File: config.mk
export PLATFORM = ihp-sg13g2
export DESIGN_NAME = sdram_data_controller
export DESIGN_NICKNAME = d
export VERILOG_FILES = /design/src/rtl/sdram_data_controller.sv
export SDC_FILE = /design/constraint.sdc
export NUM_CORES = 1
export LEC_CHECK = 0
export BUFFER_PORTS_ARGS = -buffer_cell sg13g2_buf_4
export CORE_MARGIN = 20
export CORE_UTILIZATION = 50
export CTS_BUF_LIST = sg13g2_buf_4 sg13g2_buf_8
export CTS_CLUSTER_DIAMETER = 30
export DETAILED_ROUTE_END_ITERATION = 6
export PLACE_DENSITY = 0.76
export SETUP_SLACK_MARGIN = 0.5
export SYNTH_ARGS = -nofsm -noshare
export SYNTH_HDL_FRONTEND = slang
export SYNTH_SLANG_ARGS = --single-unit
File: constraint.sdc
create_clock -name clk -period 1.8 [get_ports clk]
set_clock_uncertainty 0.15 [all_clocks]
set_input_delay 0.09 -clock clk [delete_from_list [all_inputs] [get_ports clk]]
set_output_delay 0.09 -clock clk [all_outputs]
set_load 0.005 [all_outputs]
File: src/rtl/sdram_data_controller.sv
// Single-rank SDRAM controller: power-up init, periodic auto-refresh and one
// auto-precharged single-beat read or write per accepted request.
module sdram_data_controller #(
  parameter int unsigned DATA_WIDTH       = 32,
  parameter int unsigned COL_WIDTH        = 8,
  parameter int unsigned SDRAM_ADDR_WIDTH = 12,
  parameter int unsigned SDRAM_BA_WIDTH   = 2,
  parameter int unsigned ADDR_WIDTH       = 22,
  parameter int unsigned CAS_LATENCY      = 2,
  parameter int unsigned INIT_CYCLES      = 100,
  parameter int unsigned REFRESH_INTERVAL = 780,
  parameter int unsigned T_RCD            = 2,
  parameter int unsigned T_RP             = 2,
  parameter int unsigned T_RC             = 7
) (
  input  logic                        clk,
  input  logic                        rst_n,
  input  logic                        data_rd_en,
  input  logic                        data_wr_en,
  input  logic [ADDR_WIDTH-1:0]       data_addr,
  input  logic [DATA_WIDTH-1:0]       data_in,
  input  logic [DATA_WIDTH/8-1:0]     data_byte_en,
  output logic [DATA_WIDTH-1:0]       data_out,
  output logic                        data_valid,
  output logic                        bus_busy,
  input  logic [DATA_WIDTH-1:0]       dram_dq_in,
  output logic [DATA_WIDTH-1:0]       dram_dq_out,
  output logic                        dram_dq_oe,
  output logic [SDRAM_ADDR_WIDTH-1:0] dram_addr,
  output logic [SDRAM_BA_WIDTH-1:0]   dram_ba,
  output logic [DATA_WIDTH/8-1:0]     dram_dqm,
  output logic                        dram_cs_n,
  output logic                        dram_ras_n,
  output logic                        dram_cas_n,
  output logic                        dram_we_n,
  output logic                        dram_cke,
  output logic                        dram_clk
);

  localparam int unsigned BeW  = DATA_WIDTH / 8;
  localparam int unsigned CntW = 16;

  localparam logic [CntW-1:0] InitCnt  = CntW'(INIT_CYCLES);
  localparam logic [CntW-1:0] RpLast   = CntW'(T_RP - 1);
  localparam logic [CntW-1:0] RcLast   = CntW'(T_RC - 1);
  localparam logic [CntW-1:0] RcdLast  = CntW'(T_RCD - 1);
  localparam logic [CntW-1:0] CapCnt   = CntW'(T_RCD + CAS_LATENCY);
  localparam logic [CntW-1:0] RefiLast = CntW'(REFRESH_INTERVAL - 1);
  localparam logic [CntW-1:0] CntOne   = CntW'(1);

  localparam logic [SDRAM_ADDR_WIDTH-1:0] A10     = SDRAM_ADDR_WIDTH'(1024);
  localparam logic [SDRAM_ADDR_WIDTH-1:0] MrsWord = SDRAM_ADDR_WIDTH'(CAS_LATENCY << 4);

  // {cs_n, ras_n, cas_n, we_n}
  localparam logic [3:0] CmdNop = 4'b0111;
  localparam logic [3:0] CmdAct = 4'b0011;
  localparam logic [3:0] CmdRd  = 4'b0101;
  localparam logic [3:0] CmdWr  = 4'b0100;
  localparam logic [3:0] CmdPre = 4'b0010;
  localparam logic [3:0] CmdRef = 4'b0001;
  localparam logic [3:0] CmdMrs = 4'b0000;

  typedef enum logic [3:0] {
    StInitWait, StInitPre, StInitRef1, StInitRef2, StInitMrs, StIdle,
    StActivate, StRcdWait, StRwCmd, StCasWait, StRecover, StRefresh
  } state_e;

  state_e                      state_q;
  logic [CntW-1:0]             cnt_q, ref_cnt_q;
  logic                        ref_en_q, ref_pend_q;
  logic [3:0]                  cmd_q;
  logic [SDRAM_ADDR_WIDTH-1:0] addr_q;
  logic [SDRAM_BA_WIDTH-1:0]   ba_q, bank_q;
  logic [BeW-1:0]              dqm_q, be_q;
  logic [DATA_WIDTH-1:0]       dq_out_q, wdata_q, data_out_q;
  logic                        dq_oe_q, cke_q, data_valid_q, busy_q, is_wr_q;
  logic [COL_WIDTH-1:0]        col_q;

  logic                        ref_expire, accept;
  logic [SDRAM_ADDR_WIDTH-1:0] rw_addr;

  assign ref_expire = ref_en_q && (ref_cnt_q == '0);
  // A request landing on the timer-expiry edge loses to the refresh.
  assign accept     = (state_q == StIdle) && !ref_pend_q && !ref_expire &&
                      (data_rd_en || data_wr_en);
  assign rw_addr    = A10 | SDRAM_ADDR_WIDTH'(col_q);

  always_ff @(posedge clk or negedge rst_n) begin
    if (!rst_n) begin
      state_q      <= StInitWait;
      cnt_q        <= '0;
      ref_cnt_q    <= '0;
      ref_en_q     <= 1'b0;
      ref_pend_q   <= 1'b0;
      cmd_q        <= 4'b1111;
      addr_q       <= '0;
      ba_q         <= '0;
      bank_q       <= '0;
      dqm_q        <= '1;
      be_q         <= '0;
      dq_out_q     <= '0;
      wdata_q      <= '0;
      data_out_q   <= '0;
      dq_oe_q      <= 1'b0;
      cke_q        <= 1'b0;
      data_valid_q <= 1'b0;
      busy_q       <= 1'b1;
      is_wr_q      <= 1'b0;
      col_q        <= '0;
    end else begin
      cke_q        <= 1'b1;
      cmd_q        <= CmdNop;
      dqm_q        <= '1;
      dq_oe_q      <= 1'b0;
      data_valid_q <= 1'b0;
      cnt_q        <= cnt_q + CntOne;
      unique case (state_q)
        StInitWait: if (cnt_q == InitCnt) begin
          cmd_q <= CmdPre; addr_q <= A10; cnt_q <= '0; state_q <= StInitPre;
        end
        StInitPre: if (cnt_q == RpLast) begin
          cmd_q <= CmdRef; cnt_q <= '0; state_q <= StInitRef1;
        end
        StInitRef1: if (cnt_q == RcLast) begin
          cmd_q <= CmdRef; cnt_q <= '0; state_q <= StInitRef2;
        end
        StInitRef2: if (cnt_q == RcLast) begin
          cmd_q <= CmdMrs; addr_q <= MrsWord; ba_q <= '0; cnt_q <= '0;
          state_q <= StInitMrs;
        end
        StInitMrs: if (cnt_q == CntOne) begin
          state_q <= StIdle; busy_q <= 1'b0;
        end
        StIdle: begin
          if (ref_pend_q) begin
            cmd_q <= CmdRef; cnt_q <= '0; state_q <= StRefresh; busy_q <= 1'b1;
          end else if (accept) begin
            cmd_q   <= CmdAct;
            addr_q  <= data_addr[COL_WIDTH +: SDRAM_ADDR_WIDTH];
            ba_q    <= data_addr[ADDR_WIDTH-1 -: SDRAM_BA_WIDTH];
            bank_q  <= data_addr[ADDR_WIDTH-1 -: SDRAM_BA_WIDTH];
            col_q   <= data_addr[COL_WIDTH-1:0];
            wdata_q <= data_in;
            be_q    <= data_byte_en;
            is_wr_q <= data_wr_en;
            cnt_q   <= '0;
            state_q <= StActivate;
            busy_q  <= 1'b1;
          end else begin
            busy_q <= ref_expire;
          end
        end
        StActivate, StRcdWait: begin
          if (cnt_q == RcdLast) begin
            cmd_q   <= is_wr_q ? CmdWr : CmdRd;
            addr_q  <= rw_addr;
            ba_q    <= bank_q;
            state_q <= StRwCmd;
            if (is_wr_q) begin
              dq_oe_q <= 1'b1; dq_out_q <= wdata_q; dqm_q <= ~be_q;
            end else begin
              dqm_q <= '0;
            end
          end else begin
            state_q <= StRcdWait;
          end
        end
        StRwCmd: begin
          if (is_wr_q) begin
            state_q <= StRecover;
          end else begin
            dqm_q <= '0; state_q <= StCasWait;
          end
        end
        StCasWait: begin
          if (cnt_q == CapCnt) begin
            data_out_q <= dram_dq_in; data_valid_q <= 1'b1;
            if (cnt_q >= RcLast) begin
              state_q <= StIdle; busy_q <= ref_pend_q || ref_expire;
            end else begin
              state_q <= StRecover;
            end
          end else begin
            dqm_q <= '0;
          end
        end
        StRecover: if (cnt_q >= RcLast) begin
          state_q <= StIdle; busy_q <= ref_pend_q || ref_expire;
        end
        StRefresh: if (cnt_q == RcLast) begin
          state_q <= StIdle; busy_q <= ref_expire; ref_pend_q <= 1'b0;
        end
        default: state_q <= StInitWait;
      endcase

      // Free-running refresh timer; an expiry always wins over the pending clear.
      if (state_q == StInitMrs && cnt_q == CntOne) begin
        ref_en_q  <= 1'b1;
        ref_cnt_q <= RefiLast;
      end else if (ref_en_q) begin
        if (ref_expire) begin
          ref_cnt_q  <= RefiLast;
          ref_pend_q <= 1'b1;
        end else begin
          ref_cnt_q <= ref_cnt_q - CntOne;
        end
      end
    end
  end

  assign {dram_cs_n, dram_ras_n, dram_cas_n, dram_we_n} = cmd_q;
  assign dram_addr   = addr_q;
  assign dram_ba     = ba_q;
  assign dram_dqm    = dqm_q;
  assign dram_dq_out = dq_out_q;
  assign dram_dq_oe  = dq_oe_q;
  assign dram_cke    = cke_q;
  assign dram_clk    = ~clk;
  assign data_out    = data_out_q;
  assign data_valid  = data_valid_q;
  assign bus_busy    = busy_q;

endmodule

==> flow_summary.html, run 1 <==
<table>
<tr><th>Metric</th><th>Value</th></tr>
<tr><th colspan="2">Clock tree</th></tr>
<tr><td>CTS tree</td><td>done</td></tr>
<tr><td>Clock transition time at the flip-flop clock pins of the worst setup and hold paths</td><td>0.04 ns</td></tr>
<tr><td>Worst-case clock buffer depth</td><td>3</td></tr>
<tr><td>Number of levels the H-tree was split into</td><td>5</td></tr>
<tr><td>Root buffer cell</td><td>sg13g2_buf_8</td></tr>
<tr><td>Clock latency at the later pin of the worst-skew pair</td><td>0.73 ns</td></tr>
<tr><td>CTS Buf Count</td><td>49</td></tr>
<tr><th colspan="2">Place</th></tr>
<tr><td>Setup WS pre-CTS</td><td>0.0419 ns</td></tr>
<tr><td>Port Buffers</td><td>184</td></tr>
<tr><td>Final weighted congestion in routability-driven placement</td><td>0.489</td></tr>
<tr><td>Post-detail-place hpwl</td><td>23300 µm</td></tr>
<tr><th colspan="2">Timing</th></tr>
<tr><td>Worst hold slack</td><td>-0.277 ns</td></tr>
<tr><td>Final-report max-slew violation count</td><td>0</td></tr>
<tr><td>Max-slew headroom</td><td>0.863</td></tr>
<tr><td>TNS Setup</td><td>-0.387 ns</td></tr>
<tr><td>Max-fanout violation count</td><td>0</td></tr>
<tr><td>Crit share post-route</td><td>1.06</td></tr>
<tr><td>Max Fclk</td><td>524 MHz</td></tr>
<tr><td>Final hold violation count</td><td>2</td></tr>
<tr><td>Clock period minus worst slack</td><td>1.91 ns</td></tr>
<tr><td>Least-Margin Pin Slew</td><td>0.344 ns</td></tr>
<tr><td>Unrepaired setup endpoints after global routing</td><td>yes</td></tr>
<tr><td>Crit path setup slack, layout</td><td>-0.108 ns</td></tr>
<tr><td>Setup Viol. Count Final</td><td>6</td></tr>
<tr><th colspan="2">Worst setup path</th></tr>
<tr><td>WP data arrival</td><td>1.85 ns</td></tr>
<tr><td>Category of cells accounting for the largest share of critical-path delay</td><td>simple AND/OR/NAND/NOR gates</td></tr>
<tr><td>Worst Setup SP</td><td>state_q[3]</td></tr>
<tr><td>Worst stage delay on the critical path</td><td>0.27 ns</td></tr>
<tr><td>Critical Setup Path Class</td><td>register to register</td></tr>
<tr><td>Crit start category</td><td>register</td></tr>
<tr><td>Slowest cell on the critical path</td><td>sg13g2_dfrbpq_1</td></tr>
<tr><td>Most frequent cell on the critical path</td><td>sg13g2_buf_1</td></tr>
<tr><td>Critical path endpoint category</td><td>register</td></tr>
<tr><td>Endpoint required time on the critical path</td><td>1.75 ns</td></tr>
<tr><td>Cell Chain, Critical Path</td><td>buf_1, nor2_1, buf_1, and2_1, o21ai_1, nand3_1, nand2b_2, mux2_1</td></tr>
<tr><td>Critical Path Fanout Max</td><td>7</td></tr>
<tr><td>Launching point of the worst reg2reg path</td><td>state_q[3]</td></tr>
<tr><td>Bufs and invs on worst path</td><td>2</td></tr>
<tr><th colspan="2">GRT</th></tr>
<tr><td>Number of global-route vias before repair</td><td>7743</td></tr>
<tr><td>GRT overflow</td><td>0</td></tr>
<tr><td>Largest net degree at the start of global routing</td><td>9</td></tr>
<tr><td>Wire length of the first global-routing pass</td><td>65200 µm</td></tr>
<tr><td>Overall global routing resource usage</td><td>0.138</td></tr>
<tr><td>Antenna violations before repair</td><td>0</td></tr>
<tr><th colspan="2">Floorplan</th></tr>
<tr><td>Effective utilization at floorplan</td><td>0.517</td></tr>
<tr><td>Height of the die</td><td>208 µm</td></tr>
<tr><td>Number of placement rows</td><td>43</td></tr>
<tr><td>Core area</td><td>27200 µm²</td></tr>
<tr><td>Boundary pin count</td><td>185</td></tr>
<tr><td>Horiz. Die Dim</td><td>208 µm</td></tr>
<tr><td>Die area</td><td>43200 µm²</td></tr>
<tr><td>Tapcell Cnt</td><td>0</td></tr>
<tr><th colspan="2">Pwr</th></tr>
<tr><td>Maximum VDD drop</td><td>0.00659 V</td></tr>
<tr><td>Leakage power figure</td><td>569 nW</td></tr>
<tr><td>Share of total power in combinational logic</td><td>0.251</td></tr>
<tr><td>Power per cell area</td><td>651 nW/µm²</td></tr>
<tr><td>Proportion of total power due to net switching</td><td>0.262</td></tr>
<tr><td>Psw</td><td>3.98 mW</td></tr>
<tr><td>Cell-internal power</td><td>11.2 mW</td></tr>
<tr><td>Flop pwr share</td><td>0.492</td></tr>
<tr><td>Clock network power share</td><td>0.257</td></tr>
<tr><th colspan="2">Final layout</th></tr>
<tr><td>Signed area change from the synthesized netlist to the final layout</td><td>65.8%</td></tr>
<tr><td>Number of filler cells placed in the layout</td><td>603</td></tr>
<tr><td>Number of inserted diodes</td><td>0</td></tr>
<tr><td>Net total in the final layout</td><td>1327</td></tr>
<tr><td>Share of post-route cells with drive strength above 1</td><td>0.321</td></tr>
<tr><th colspan="2">Outcome</th></tr>
<tr><td>Run status</td><td>finished with violations</td></tr>
<tr><td>Violations in the final reports</td><td>negative hold slack, negative setup slack</td></tr>
<tr><th colspan="2">Hold path</th></tr>
<tr><td>HP Start</td><td>data_rd_en</td></tr>
<tr><td>Worst hold-check path type</td><td>input pin to register</td></tr>
<tr><th colspan="2">Routing</th></tr>
<tr><td>Via Count</td><td>8851</td></tr>
<tr><td>Metal2 WL</td><td>27100 µm</td></tr>
<tr><td>WL Metal3</td><td>19600 µm</td></tr>
<tr><td>Metal4 Routed Length</td><td>8300 µm</td></tr>
<tr><td>Average wire length per cell after detail routing</td><td>44.3 µm</td></tr>
<tr><td>Via-to-Cell Ratio</td><td>7.10</td></tr>
<tr><td>DRC violations left</td><td>0</td></tr>
<tr><td>Post-route ant nets</td><td>0</td></tr>
<tr><td>Drt total wl</td><td>55200 µm</td></tr>
<tr><td>Starting DRC count in detailed routing</td><td>927</td></tr>
<tr><td>Detailed-routing iteration count for the pre-antenna-repair pass</td><td>5</td></tr>
<tr><th colspan="2">Job</th></tr>
<tr><td>Max cap viols</td><td>0</td></tr>
<tr><th colspan="2">Synth</th></tr>
<tr><td>Warnings from Yosys</td><td>1</td></tr>
<tr><td>Register bit count reported by yosys</td><td>175</td></tr>
<tr><td>Post-synthesis instance area</td><td>14100 µm²</td></tr>
<tr><td>Average cell area after synthesis</td><td>21.6 µm²</td></tr>
<tr><td>Post-synthesis instance total</td><td>650</td></tr>
<tr><td>Number of distinct library cells after synthesis</td><td>32</td></tr>
<tr><td>Portion of the post-synthesis area used by sequential elements</td><td>0.609</td></tr>
</table>
==> layout make-up <==
cell class                      instances  area [µm²]  share of cell area
Sequential cell                       175        8630               0.370
Timing Repair Buffer                  560        7790               0.334
Multi-Input combinational cell        401        5220               0.224
Clock buffer                           58        1380              0.0591
Inverter                               34         189             0.00809
Clock inverter                         17         105             0.00451
Tie cell                                2        14.5            0.000622
==> flip-flops by register name, indices dropped and copies added, names as in the netlist, 2 cells and up <==
register / flops
dram_addr: 12
data_out: 32
cmd_q: 4
state_q: 4
be_q: 4
dram_dq_out: 32
dram_dqm: 4
ref_cnt_q: 16
dram_ba: 2
bank_q: 2
cnt_q: 16
col_q: 8
wdata_q: 32
==> cell usage in the layout, fill, tap and decap left out, drive strengths merged <==
cell type | netlist | final
buf | 38 | 470
dfrbpq | 175 | 175
dlygate4sd3 | 0 | 148
mux2 | 129 | 129
inv | 35 | 51
nor2 | 47 | 47
o21ai | 33 | 33
nand2 | 32 | 32
a21oi | 22 | 22
nor3 | 15 | 15
or2 | 14 | 14
a22oi | 13 | 13
and2 | 13 | 13
nand3 | 12 | 12
xor2 | 10 | 10
xnor2 | 10 | 10
nor2b | 9 | 9
nand2b | 9 | 9
nand4 | 8 | 8
nor4 | 7 | 7
nand3b | 4 | 4
a221oi | 4 | 4
or3 | 3 | 3
or4 | 2 | 2
and3 | 2 | 2
tiehi | 1 | 2
and4 | 2 | 2
a21o | 1 | 1
==> cell usage after synthesis, drive strengths merged <==
library cell,instances,share of area
a21oi,22,0.014
nand3b,4,0.0036
nand3,12,0.0077
nand2b,9,0.0058
mux2,129,0.17
xnor2,10,0.010
a22oi,13,0.010
and4,2,0.0021
o21ai,33,0.021
nor3,15,0.0097
a21o,1,0.00090
a221oi,4,0.0041
nor2,47,0.025
inv,35,0.014
nor4,7,0.0077
and3,2,0.0018
nor2b,9,0.0058
or3,3,0.0027
and2,13,0.0084
nand2,32,0.017
tiehi,1,0.00052
or2,14,0.0090
or4,2,0.0021
nand4,8,0.0062
buf,38,0.025
xor2,10,0.010
dfrbpq,175,0.61
==> metrics by stage <==
stage | hold slack (ns) | total power, mW | area [µm²] | instances | util
6_report | -0.277 | 15.2 | 23300 | 1247 | 0.857
3_3_place_gp | 0.0235 | 9.63 | 17200 | 882 | 0.632
5_1_grt | -0.309 | 15.5 | 23300 | 1247 | 0.857
4_1_cts | -0.290 | 13.8 | 22300 | 1182 | 0.819
2_1_floorplan | -0.0366 | 8.70 | 14500 | 651 | -
3_5_place_dp | 0.0235 | 9.75 | 17200 | 882 | 0.632
==> worst paths after layout <==
check | slack, ns | cells after the start | endpoint
worst max-delay path | -0.11 | 8 | state_q[0]
max in group asynchronous | 0.57 | 6 | dram_dq_out[3]
worst min register to register | -0.08 | 3 | dram_addr[5]
worst min-delay path | -0.28 | 5 | dram_addr[5]
worst max register to register | -0.11 | 8 | state_q[0]
min in group asynchronous | -0.01 | 3 | data_out[29]
==> logic make-up (layout without fill, tap and decap cells) <==
family | count (synthesis) | in the layout | share of synthesized area
compound gates | 73 | 73 | 0.0505
simple gates | 179 | 179 | 0.114
xor+xnor | 20 | 20 | 0.0206
buf+inv | 73 | 669 | 0.0389
flops | 175 | 175 | 0.609
other cells | 1 | 2 | 0.000516
mux | 129 | 129 | 0.166
==> per-layer routing <==
metal,global-route usage,up-vias,part of all wire
Metal1,-,3564,-
Metal2,0.388,4337,0.49
Metal3,0.177,906,0.36
Metal4,0.0136,44,0.15
Metal5,0,-,0.0029
==> worst reg2reg max path, delay by kind of cell (launching register included) <==
| kind | cells | stage delay [ns] |
|---|---|---|
| AOI/OAI and AO/OA | 1 | 0.05 |
| buffers and inverters | 2 | 0.44 |
| DFF | 1 | 0.27 |
| muxes | 1 | 0.16 |
| and+or+nand+nor | 4 | 0.71 |
==> power by group through the flow <==
stage	sequential [mW]	combinational [mW]	clock (mW)
final	7.47	3.81	3.91
after global routing	7.52	3.96	4.05
after CTS	7.27	2.95	3.57
after detailed placement	7.31	2.41	0.0290
after global placement	7.26	2.34	0.0290
after floorplan	7.10	1.59	0.00582
==> repair_timing <==
| item | CTS | global route |
|---|---|---|
| endpoints found under the hold margin | 162 | 4 |
| hold buffers | 147 | 1 |
| setup buffers | 88 | 64 |
| setup endpoints to repair | 173 | 160 |
| pin swaps | 45 | 41 |
| gates resized for setup | 106 | 79 |
Power figures use the tool's default switching activity.
==> run 2: changes to the inputs <==
CORE_UTILIZATION = 25   (was 50)
GPL_TIMING_DRIVEN = 0   (was unset)
PLACE_DENSITY = unset   (was 0.76)
==> run 2 against run 1 <==
Against the previous run: critical path type unchanged; global-route usage shrank 7.3 points; via count shrank 16%; the flow finishes with violations (negative setup slack); sequential share of layout area shrank 2.3 points; critical path depth grew 7; design area grew 6.2%; hold slack gained 0.30 ns; count of clock-buffer cells in the layout grew 1; clock power is essentially flat; setup slack gained 0.048 ns; sequential cell count is the same.
==> flow_summary.html, run 2 (synthesis results as in run 1) <==
<table>
<tr><th>Metric</th><th>Value</th></tr>
<tr><th colspan="2">Outcome</th></tr>
<tr><td>Run status</td><td>finished with violations</td></tr>
<tr><td>Violations in the final reports</td><td>negative setup slack</td></tr>
<tr><th colspan="2">Clock tree</th></tr>
<tr><td>Worst-case clock buffer depth</td><td>3</td></tr>
<tr><td>Clock latency at the later pin of the worst-skew pair</td><td>0.63 ns</td></tr>
<tr><td>Root buffer cell</td><td>sg13g2_buf_8</td></tr>
<tr><td>CTS Buf Count</td><td>49</td></tr>
<tr><td>Clock transition time at the flip-flop clock pins of the worst setup and hold paths</td><td>0.03 ns</td></tr>
<tr><td>CTS tree</td><td>done</td></tr>
<tr><td>Number of levels the H-tree was split into</td><td>5</td></tr>
<tr><th colspan="2">Place</th></tr>
<tr><td>Post-detail-place hpwl</td><td>26100 µm</td></tr>
<tr><td>Port Buffers</td><td>184</td></tr>
<tr><td>Cell area after placement</td><td>17600 µm²</td></tr>
<tr><td>Final weighted congestion in routability-driven placement</td><td>0.566</td></tr>
<tr><td>Number of instances in the placed design</td><td>888</td></tr>
<tr><th colspan="2">Final layout</th></tr>
<tr><td>Final cell area excluding filler cells</td><td>24800 µm²</td></tr>
<tr><td>Top library cells by usage in the layout, fill and taps aside</td><td>sg13g2_buf_4 (190), sg13g2_dfrbpq_1 (163), sg13g2_dlygate4sd3_1 (148)</td></tr>
<tr><td>Final design utilization</td><td>0.447</td></tr>
<tr><td>Net total in the final layout</td><td>1345</td></tr>
<tr><td>Share of post-route cells with drive strength above 1</td><td>0.354</td></tr>
<tr><td>Number of inserted diodes</td><td>0</td></tr>
<tr><td>Non-filler instance count after layout</td><td>1265</td></tr>
<tr><td>Number of filler cells placed in the layout</td><td>2953</td></tr>
<tr><td>Most common cell after layout, fill and taps aside</td><td>sg13g2_buf_4</td></tr>
<tr><td>Signed area change from the synthesized netlist to the final layout</td><td>76.1%</td></tr>
<tr><th colspan="2">Timing</th></tr>
<tr><td>TNS Setup</td><td>-0.947 ns</td></tr>
<tr><td>Least-Margin Pin Slew</td><td>0.265 ns</td></tr>
<tr><td>Setup Viol. Count Final</td><td>35</td></tr>
<tr><td>Crit share post-route</td><td>1.03</td></tr>
<tr><td>Max-fanout violation count</td><td>0</td></tr>
<tr><td>Unrepaired setup endpoints after global routing</td><td>yes</td></tr>
<tr><td>Clock period minus worst slack</td><td>1.86 ns</td></tr>
<tr><td>Final hold violation count</td><td>0</td></tr>
<tr><td>Max Fclk</td><td>538 MHz</td></tr>
<tr><td>Crit path setup slack, layout</td><td>-0.0598 ns</td></tr>
<tr><td>Max-slew headroom</td><td>0.894</td></tr>
<tr><td>Final-report max-slew violation count</td><td>0</td></tr>
<tr><td>Worst hold slack</td><td>0.0265 ns</td></tr>
<tr><th colspan="2">Worst setup path</th></tr>
<tr><td>Critical Path Fanout Max</td><td>8</td></tr>
<tr><td>Critical path endpoint category</td><td>register</td></tr>
<tr><td>R2R depth</td><td>15</td></tr>
<tr><td>Critical Setup Path Class</td><td>register to register</td></tr>
<tr><td>Flop2flop setup slack</td><td>-0.06 ns</td></tr>
<tr><td>Endpoint required time on the critical path</td><td>1.88 ns</td></tr>
<tr><td>WP data arrival</td><td>1.94 ns</td></tr>
<tr><td>Crit start category</td><td>register</td></tr>
<tr><th colspan="2">Pwr</th></tr>
<tr><td>Flop pwr share</td><td>0.478</td></tr>
<tr><td>Leakage power figure</td><td>2240 nW</td></tr>
<tr><td>Share of total power in combinational logic</td><td>0.261</td></tr>
<tr><td>Maximum VDD drop</td><td>0.0100 V</td></tr>
<tr><td>Cell-internal power</td><td>11.7 mW</td></tr>
<tr><td>Proportion of total power due to net switching</td><td>0.222</td></tr>
<tr><td>Psw</td><td>3.35 mW</td></tr>
<tr><td>Power per cell area</td><td>610 nW/µm²</td></tr>
<tr><td>Clock network power share</td><td>0.261</td></tr>
<tr><th colspan="2">GRT</th></tr>
<tr><td>Largest net degree at the start of global routing</td><td>9</td></tr>
<tr><td>Antenna violations before repair</td><td>0</td></tr>
<tr><td>Number of global-route vias before repair</td><td>7369</td></tr>
<tr><td>Wire length of the first global-routing pass</td><td>56900 µm</td></tr>
<tr><td>Overall global routing resource usage</td><td>0.0653</td></tr>
<tr><td>GRT overflow</td><td>0</td></tr>
<tr><th colspan="2">Routing</th></tr>
<tr><td>Detailed-routing iteration count for the pre-antenna-repair pass</td><td>4</td></tr>
<tr><td>Average wire length per cell after detail routing</td><td>32.9 µm</td></tr>
<tr><td>Metal2 WL</td><td>22200 µm</td></tr>
<tr><td>Post-route ant nets</td><td>0</td></tr>
<tr><td>DRC violations left</td><td>0</td></tr>
<tr><td>Via Count</td><td>7408</td></tr>
<tr><td>Via-to-Cell Ratio</td><td>5.86</td></tr>
<tr><td>Metal4 Routed Length</td><td>1720 µm</td></tr>
<tr><td>Drt total wl</td><td>41600 µm</td></tr>
<tr><td>Starting DRC count in detailed routing</td><td>484</td></tr>
<tr><td>WL Metal3</td><td>17500 µm</td></tr>
<tr><th colspan="2">Floorplan</th></tr>
<tr><td>Tapcell Cnt</td><td>0</td></tr>
<tr><td>Core area</td><td>55500 µm²</td></tr>
<tr><td>Number of placement rows</td><td>62</td></tr>
<tr><td>Boundary pin count</td><td>185</td></tr>
<tr><td>Horiz. Die Dim</td><td>277 µm</td></tr>
<tr><td>Height of the die</td><td>277 µm</td></tr>
<tr><td>Die area</td><td>76900 µm²</td></tr>
<tr><td>Effective utilization at floorplan</td><td>0.254</td></tr>
<tr><th colspan="2">Job</th></tr>
<tr><td>Max cap viols</td><td>0</td></tr>
<tr><th colspan="2">Hold path</th></tr>
<tr><td>Worst hold-check path type</td><td>input pin to async pin</td></tr>
</table>
## run 2: critical path: stages (launching register included)
cell	delay [ns]
sg13g2_dfrbpq_2	0.19
sg13g2_nor4_2	0.16
sg13g2_buf_1	0.10
sg13g2_nand3_1	0.06
sg13g2_buf_2	0.11
sg13g2_o21ai_1	0.13
sg13g2_buf_1	0.10
sg13g2_nand2b_1	0.08
sg13g2_buf_1	0.08
sg13g2_buf_2	0.08
sg13g2_buf_8	0.07
sg13g2_buf_16	0.07
sg13g2_buf_16	0.07
sg13g2_buf_16	0.07
sg13g2_buf_1	0.07
sg13g2_mux2_1	0.15
## run 2: worst paths after layout
| path | start | to |
|---|---|---|
| max in group asynchronous | rst_n | col_q[0] |
| min in group clk | data_addr[13] | dram_addr[5] |
| worst max-delay path | ref_cnt_q[7] | wdata_q[28] |
| worst min-delay path | rst_n | wdata_q[9] |
| worst max register to register | ref_cnt_q[7] | wdata_q[28] |
| worst min register to register | be_q[3] | dram_dqm[3] |
## run 2: final cells by class
type                    count  area, µm²  area share
clock buffers              59       1460      0.0589
flip-flops and latches    175       8590       0.347
clock inverters            17        105     0.00425
repair buffers            539       8320       0.336
tie cells                   2       14.5    0.000586
inverters                  34        187     0.00755
plain buffers              38        826      0.0333
multi-input cells         401       5260       0.212
## run 2: power groups by stage
stage                     registers (mW)  logic [mW]  clock network [mW]
after CTS                           7.20        3.34                3.74
final                               7.21        3.95                3.94
after global routing                7.29        4.20                4.18
after floorplan                     7.10        1.59             0.00582
after detailed placement            7.23        2.62              0.0290
after global placement              7.21        2.50              0.0290
## run 2: stage by stage
step / total power, mW / setup slack, ns
floorplan: 8.70 / 0.162
global route: 15.7 / -0.184
global placement: 9.75 / -0.158
CTS: 14.3 / -0.0123
finish: 15.1 / -0.0598
detailed placement: 9.87 / -0.617
## run 2: routing by layer
layer,track usage,up-vias,part of all wire
Metal1,-,3602,-
Metal3,0.103,244,0.42
Metal4,0.00280,6,0.041
Metal2,0.162,3556,0.54
Metal5,0,-,0.0012
## run 2: what timing repair did
action / 4_1_cts / 5_1_grt
gates resized for setup: 179 / 96
endpoints found under the hold margin: 99 / 23
setup endpoints to repair: 173 / 175
hold buffers: 125 / 23
setup buffers: 87 / 77
pin swaps: 48 / 29
==> run 3: changes to the inputs <==
CORE_ASPECT_RATIO = 2   (was unset)
==> run 3 against run 2 <==
Against the previous run: the flow now finishes without violations; global-route usage is 0.17 points higher; utilization is 0.35 points higher; count of clock-buffer cells in the layout is 4 higher; critical path depth is 3 lower; first-iteration DRC count is 14% higher; final cell count is 0.95% lower; die area is 1.5% higher; clock power hardly changed.
==> flow_summary.html, run 3 (synthesis results as in run 1) <==
<table>
<tr><th>Metric</th><th>Value</th></tr>
<tr><th colspan="2">Clock tree</th></tr>
<tr><td>CTS tree</td><td>done</td></tr>
<tr><td>Root buffer cell</td><td>sg13g2_buf_8</td></tr>
<tr><td>Worst-case clock buffer depth</td><td>3</td></tr>
<tr><td>CTS Buf Count</td><td>49</td></tr>
<tr><td>Clock latency at the later pin of the worst-skew pair</td><td>0.33 ns</td></tr>
<tr><td>Clock transition time at the flip-flop clock pins of the worst setup and hold paths</td><td>0.03 ns</td></tr>
<tr><td>Number of levels the H-tree was split into</td><td>5</td></tr>
<tr><th colspan="2">Timing</th></tr>
<tr><td>Max-slew headroom</td><td>0.890</td></tr>
<tr><td>Setup Viol. Count Final</td><td>0</td></tr>
<tr><td>Crit share post-route</td><td>0.997</td></tr>
<tr><td>Least-Margin Pin Slew</td><td>0.275 ns</td></tr>
<tr><td>Unrepaired setup endpoints after global routing</td><td>yes</td></tr>
<tr><td>Final-report max-slew violation count</td><td>0</td></tr>
<tr><td>Max-fanout violation count</td><td>0</td></tr>
<tr><td>Final hold violation count</td><td>0</td></tr>
<tr><td>TNS Setup</td><td>0 ns</td></tr>
<tr><td>Worst hold slack</td><td>0.00922 ns</td></tr>
<tr><td>Clock period minus worst slack</td><td>1.80 ns</td></tr>
<tr><td>Max Fclk</td><td>557 MHz</td></tr>
<tr><th colspan="2">Worst setup path</th></tr>
<tr><td>Critical path endpoint category</td><td>register</td></tr>
<tr><td>Crit start category</td><td>register</td></tr>
<tr><td>Launching point of the worst reg2reg path</td><td>cnt_q[8]</td></tr>
<tr><td>WP data arrival</td><td>1.74 ns</td></tr>
<tr><td>Flop2flop setup slack</td><td>0.005 ns</td></tr>
<tr><td>R2R depth</td><td>12</td></tr>
<tr><td>Critical Path Fanout Max</td><td>4</td></tr>
<tr><td>Critical Setup Path Class</td><td>register to register</td></tr>
<tr><td>Endpoint required time on the critical path</td><td>1.74 ns</td></tr>
<tr><td>Worst r2r dst</td><td>state_q[1]</td></tr>
<tr><th colspan="2">Final layout</th></tr>
<tr><td>Net total in the final layout</td><td>1333</td></tr>
<tr><td>Share of post-route cells with drive strength above 1</td><td>0.359</td></tr>
<tr><td>Non-filler instance count after layout</td><td>1253</td></tr>
<tr><td>Top library cells by usage in the layout, fill and taps aside</td><td>sg13g2_buf_4 (188), sg13g2_dfrbpq_1 (166), sg13g2_buf_1 (131)</td></tr>
<tr><td>Final design utilization</td><td>0.450</td></tr>
<tr><td>Number of inserted diodes</td><td>0</td></tr>
<tr><td>Signed area change from the synthesized netlist to the final layout</td><td>78.3%</td></tr>
<tr><td>Most common cell after layout, fill and taps aside</td><td>sg13g2_buf_4</td></tr>
<tr><th colspan="2">Pwr</th></tr>
<tr><td>Power, Total</td><td>15.0 mW</td></tr>
<tr><td>Flop pwr share</td><td>0.478</td></tr>
<tr><td>Share of total power in combinational logic</td><td>0.261</td></tr>
<tr><td>Clock network power share</td><td>0.261</td></tr>
<tr><td>Maximum VDD drop</td><td>0.00877 V</td></tr>
<tr><td>Psw</td><td>3.33 mW</td></tr>
<tr><td>Cell-internal power</td><td>11.7 mW</td></tr>
<tr><td>Power per cell area</td><td>599 nW/µm²</td></tr>
<tr><td>Leakage power figure</td><td>2240 nW</td></tr>
<tr><td>Proportion of total power due to net switching</td><td>0.222</td></tr>
<tr><th colspan="2">Floorplan</th></tr>
<tr><td>Boundary pin count</td><td>185</td></tr>
<tr><td>Height of the die</td><td>375 µm</td></tr>
<tr><td>Die area</td><td>78000 µm²</td></tr>
<tr><td>Tapcell Cnt</td><td>0</td></tr>
<tr><td>Effective utilization at floorplan</td><td>0.252</td></tr>
<tr><td>Horiz. Die Dim</td><td>208 µm</td></tr>
<tr><td>Number of placement rows</td><td>88</td></tr>
<tr><td>Core area</td><td>55700 µm²</td></tr>
<tr><th colspan="2">Hold path</th></tr>
<tr><td>End point of the most critical hold path</td><td>dram_dq_out[7]</td></tr>
<tr><td>HP Start</td><td>wdata_q[7]</td></tr>
<tr><td>Worst hold-check path type</td><td>register to register</td></tr>
<tr><td>Cells on Worst Hold Path</td><td>1</td></tr>
<tr><th colspan="2">Place</th></tr>
<tr><td>Post-detail-place hpwl</td><td>27100 µm</td></tr>
<tr><td>Final weighted congestion in routability-driven placement</td><td>0.484</td></tr>
<tr><td>Number of instances in the placed design</td><td>892</td></tr>
<tr><td>Port Buffers</td><td>184</td></tr>
<tr><th colspan="2">GRT</th></tr>
<tr><td>Number of global-route vias before repair</td><td>7298</td></tr>
<tr><td>Largest net degree at the start of global routing</td><td>9</td></tr>
<tr><td>GRT overflow</td><td>0</td></tr>
<tr><td>Antenna violations before repair</td><td>0</td></tr>
<tr><td>Overall global routing resource usage</td><td>0.0670</td></tr>
<tr><td>Wire length of the first global-routing pass</td><td>57400 µm</td></tr>
<tr><th colspan="2">Routing</th></tr>
<tr><td>Drt total wl</td><td>43200 µm</td></tr>
<tr><td>Via Count</td><td>7319</td></tr>
<tr><td>Via-to-Cell Ratio</td><td>5.84</td></tr>
<tr><td>Detailed-routing iteration count for the pre-antenna-repair pass</td><td>4</td></tr>
<tr><td>DRC violations left</td><td>0</td></tr>
<tr><td>Starting DRC count in detailed routing</td><td>552</td></tr>
<tr><td>Post-route ant nets</td><td>0</td></tr>
<tr><td>Average wire length per cell after detail routing</td><td>34.5 µm</td></tr>
<tr><th colspan="2">Job</th></tr>
<tr><td>Max cap viols</td><td>0</td></tr>
<tr><th colspan="2">Outcome</th></tr>
<tr><td>Run status</td><td>finished clean</td></tr>
</table>
-- run 3: changes by cell type in the layout (fill, tap and decap cells not counted), sizes merged --
cell	change
buf	+11
dlygate4sd3	-23
-- run 3: power groups by stage --
| stage | logic (mW) | registers, mW | clock network (mW) |
|---|---|---|---|
| after global placement | 2.54 | 7.20 | 0.0290 |
| after detailed placement | 2.66 | 7.22 | 0.0290 |
| final | 3.92 | 7.19 | 3.92 |
| after CTS | 3.43 | 7.17 | 3.48 |
| after global routing | 4.19 | 7.27 | 4.16 |
| after floorplan | 1.59 | 7.10 | 0.00582 |
-- run 3: how the worst max path moves through the flow --
stage                            start       endpoint  slack (ns)  cells after the start
after CTS                 ref_cnt_q[1]        is_wr_q        0.05                     11
after detailed placement    state_q[1]       col_q[3]       -0.76                     10
after global placement      state_q[1]   dram_addr[6]       -0.15                      8
final                         cnt_q[8]     state_q[1]       0.005                     12
after floorplan               cnt_q[5]  dram_addr[10]        0.16                     10
after global routing          cnt_q[8]     state_q[1]       -0.08                     12
-- run 3: repair_timing --
action,4_1_cts,5_1_grt
hold endpoints to repair,100,7
hold buffers,118,7
setup endpoints to repair,174,173
pin swaps,35,37
gates resized for setup,144,156
setup buffers,104,67
cloned,0,0
-- run 3: layout make-up --
type / instances / area, µm²
Buffer: 38 / 797
Clock buffer: 63 / 1470
Clock inverter: 17 / 105
Fill cell: 3007 / 30600
Inverter: 34 / 189
Multi-Input combinational cell: 401 / 5250
Sequential cell: 175 / 8590
Tie cell: 2 / 14.5
Timing Repair Buffer: 523 / 8670
-- run 3: worst max-delay path: stages (launching register included) --
cell	delay (ns)
sg13g2_dfrbpq_2	0.18
sg13g2_nor4_2	0.22
sg13g2_buf_1	0.12
sg13g2_buf_1	0.07
sg13g2_buf_1	0.07
sg13g2_buf_1	0.06
sg13g2_buf_2	0.07
sg13g2_nand4_1	0.12
sg13g2_buf_4	0.12
sg13g2_or4_1	0.15
sg13g2_and4_1	0.11
sg13g2_nand3b_1	0.07
sg13g2_mux2_1	0.17
-- run 3: metal layers --
layer   wire (µm)  global-route usage  vias to the layer above
Metal1          -                   -                     3598
Metal2      23300               0.169                     3451
Metal3      17300              0.0990                      268
Metal4       2620             0.00711                        2
Metal5          1                   0                        -
-- run 3: through the flow --
| stage | instance area, µm² | setup slack [ns] |
|---|---|---|
| 2_1_floorplan | 14500 | 0.162 |
| 3_3_place_gp | 17200 | -0.152 |
| 3_5_place_dp | 17600 | -0.757 |
| 4_1_cts | 22800 | 0.0512 |
| 5_1_grt | 25100 | -0.0789 |
| 6_report | 25100 | 0.00491 |
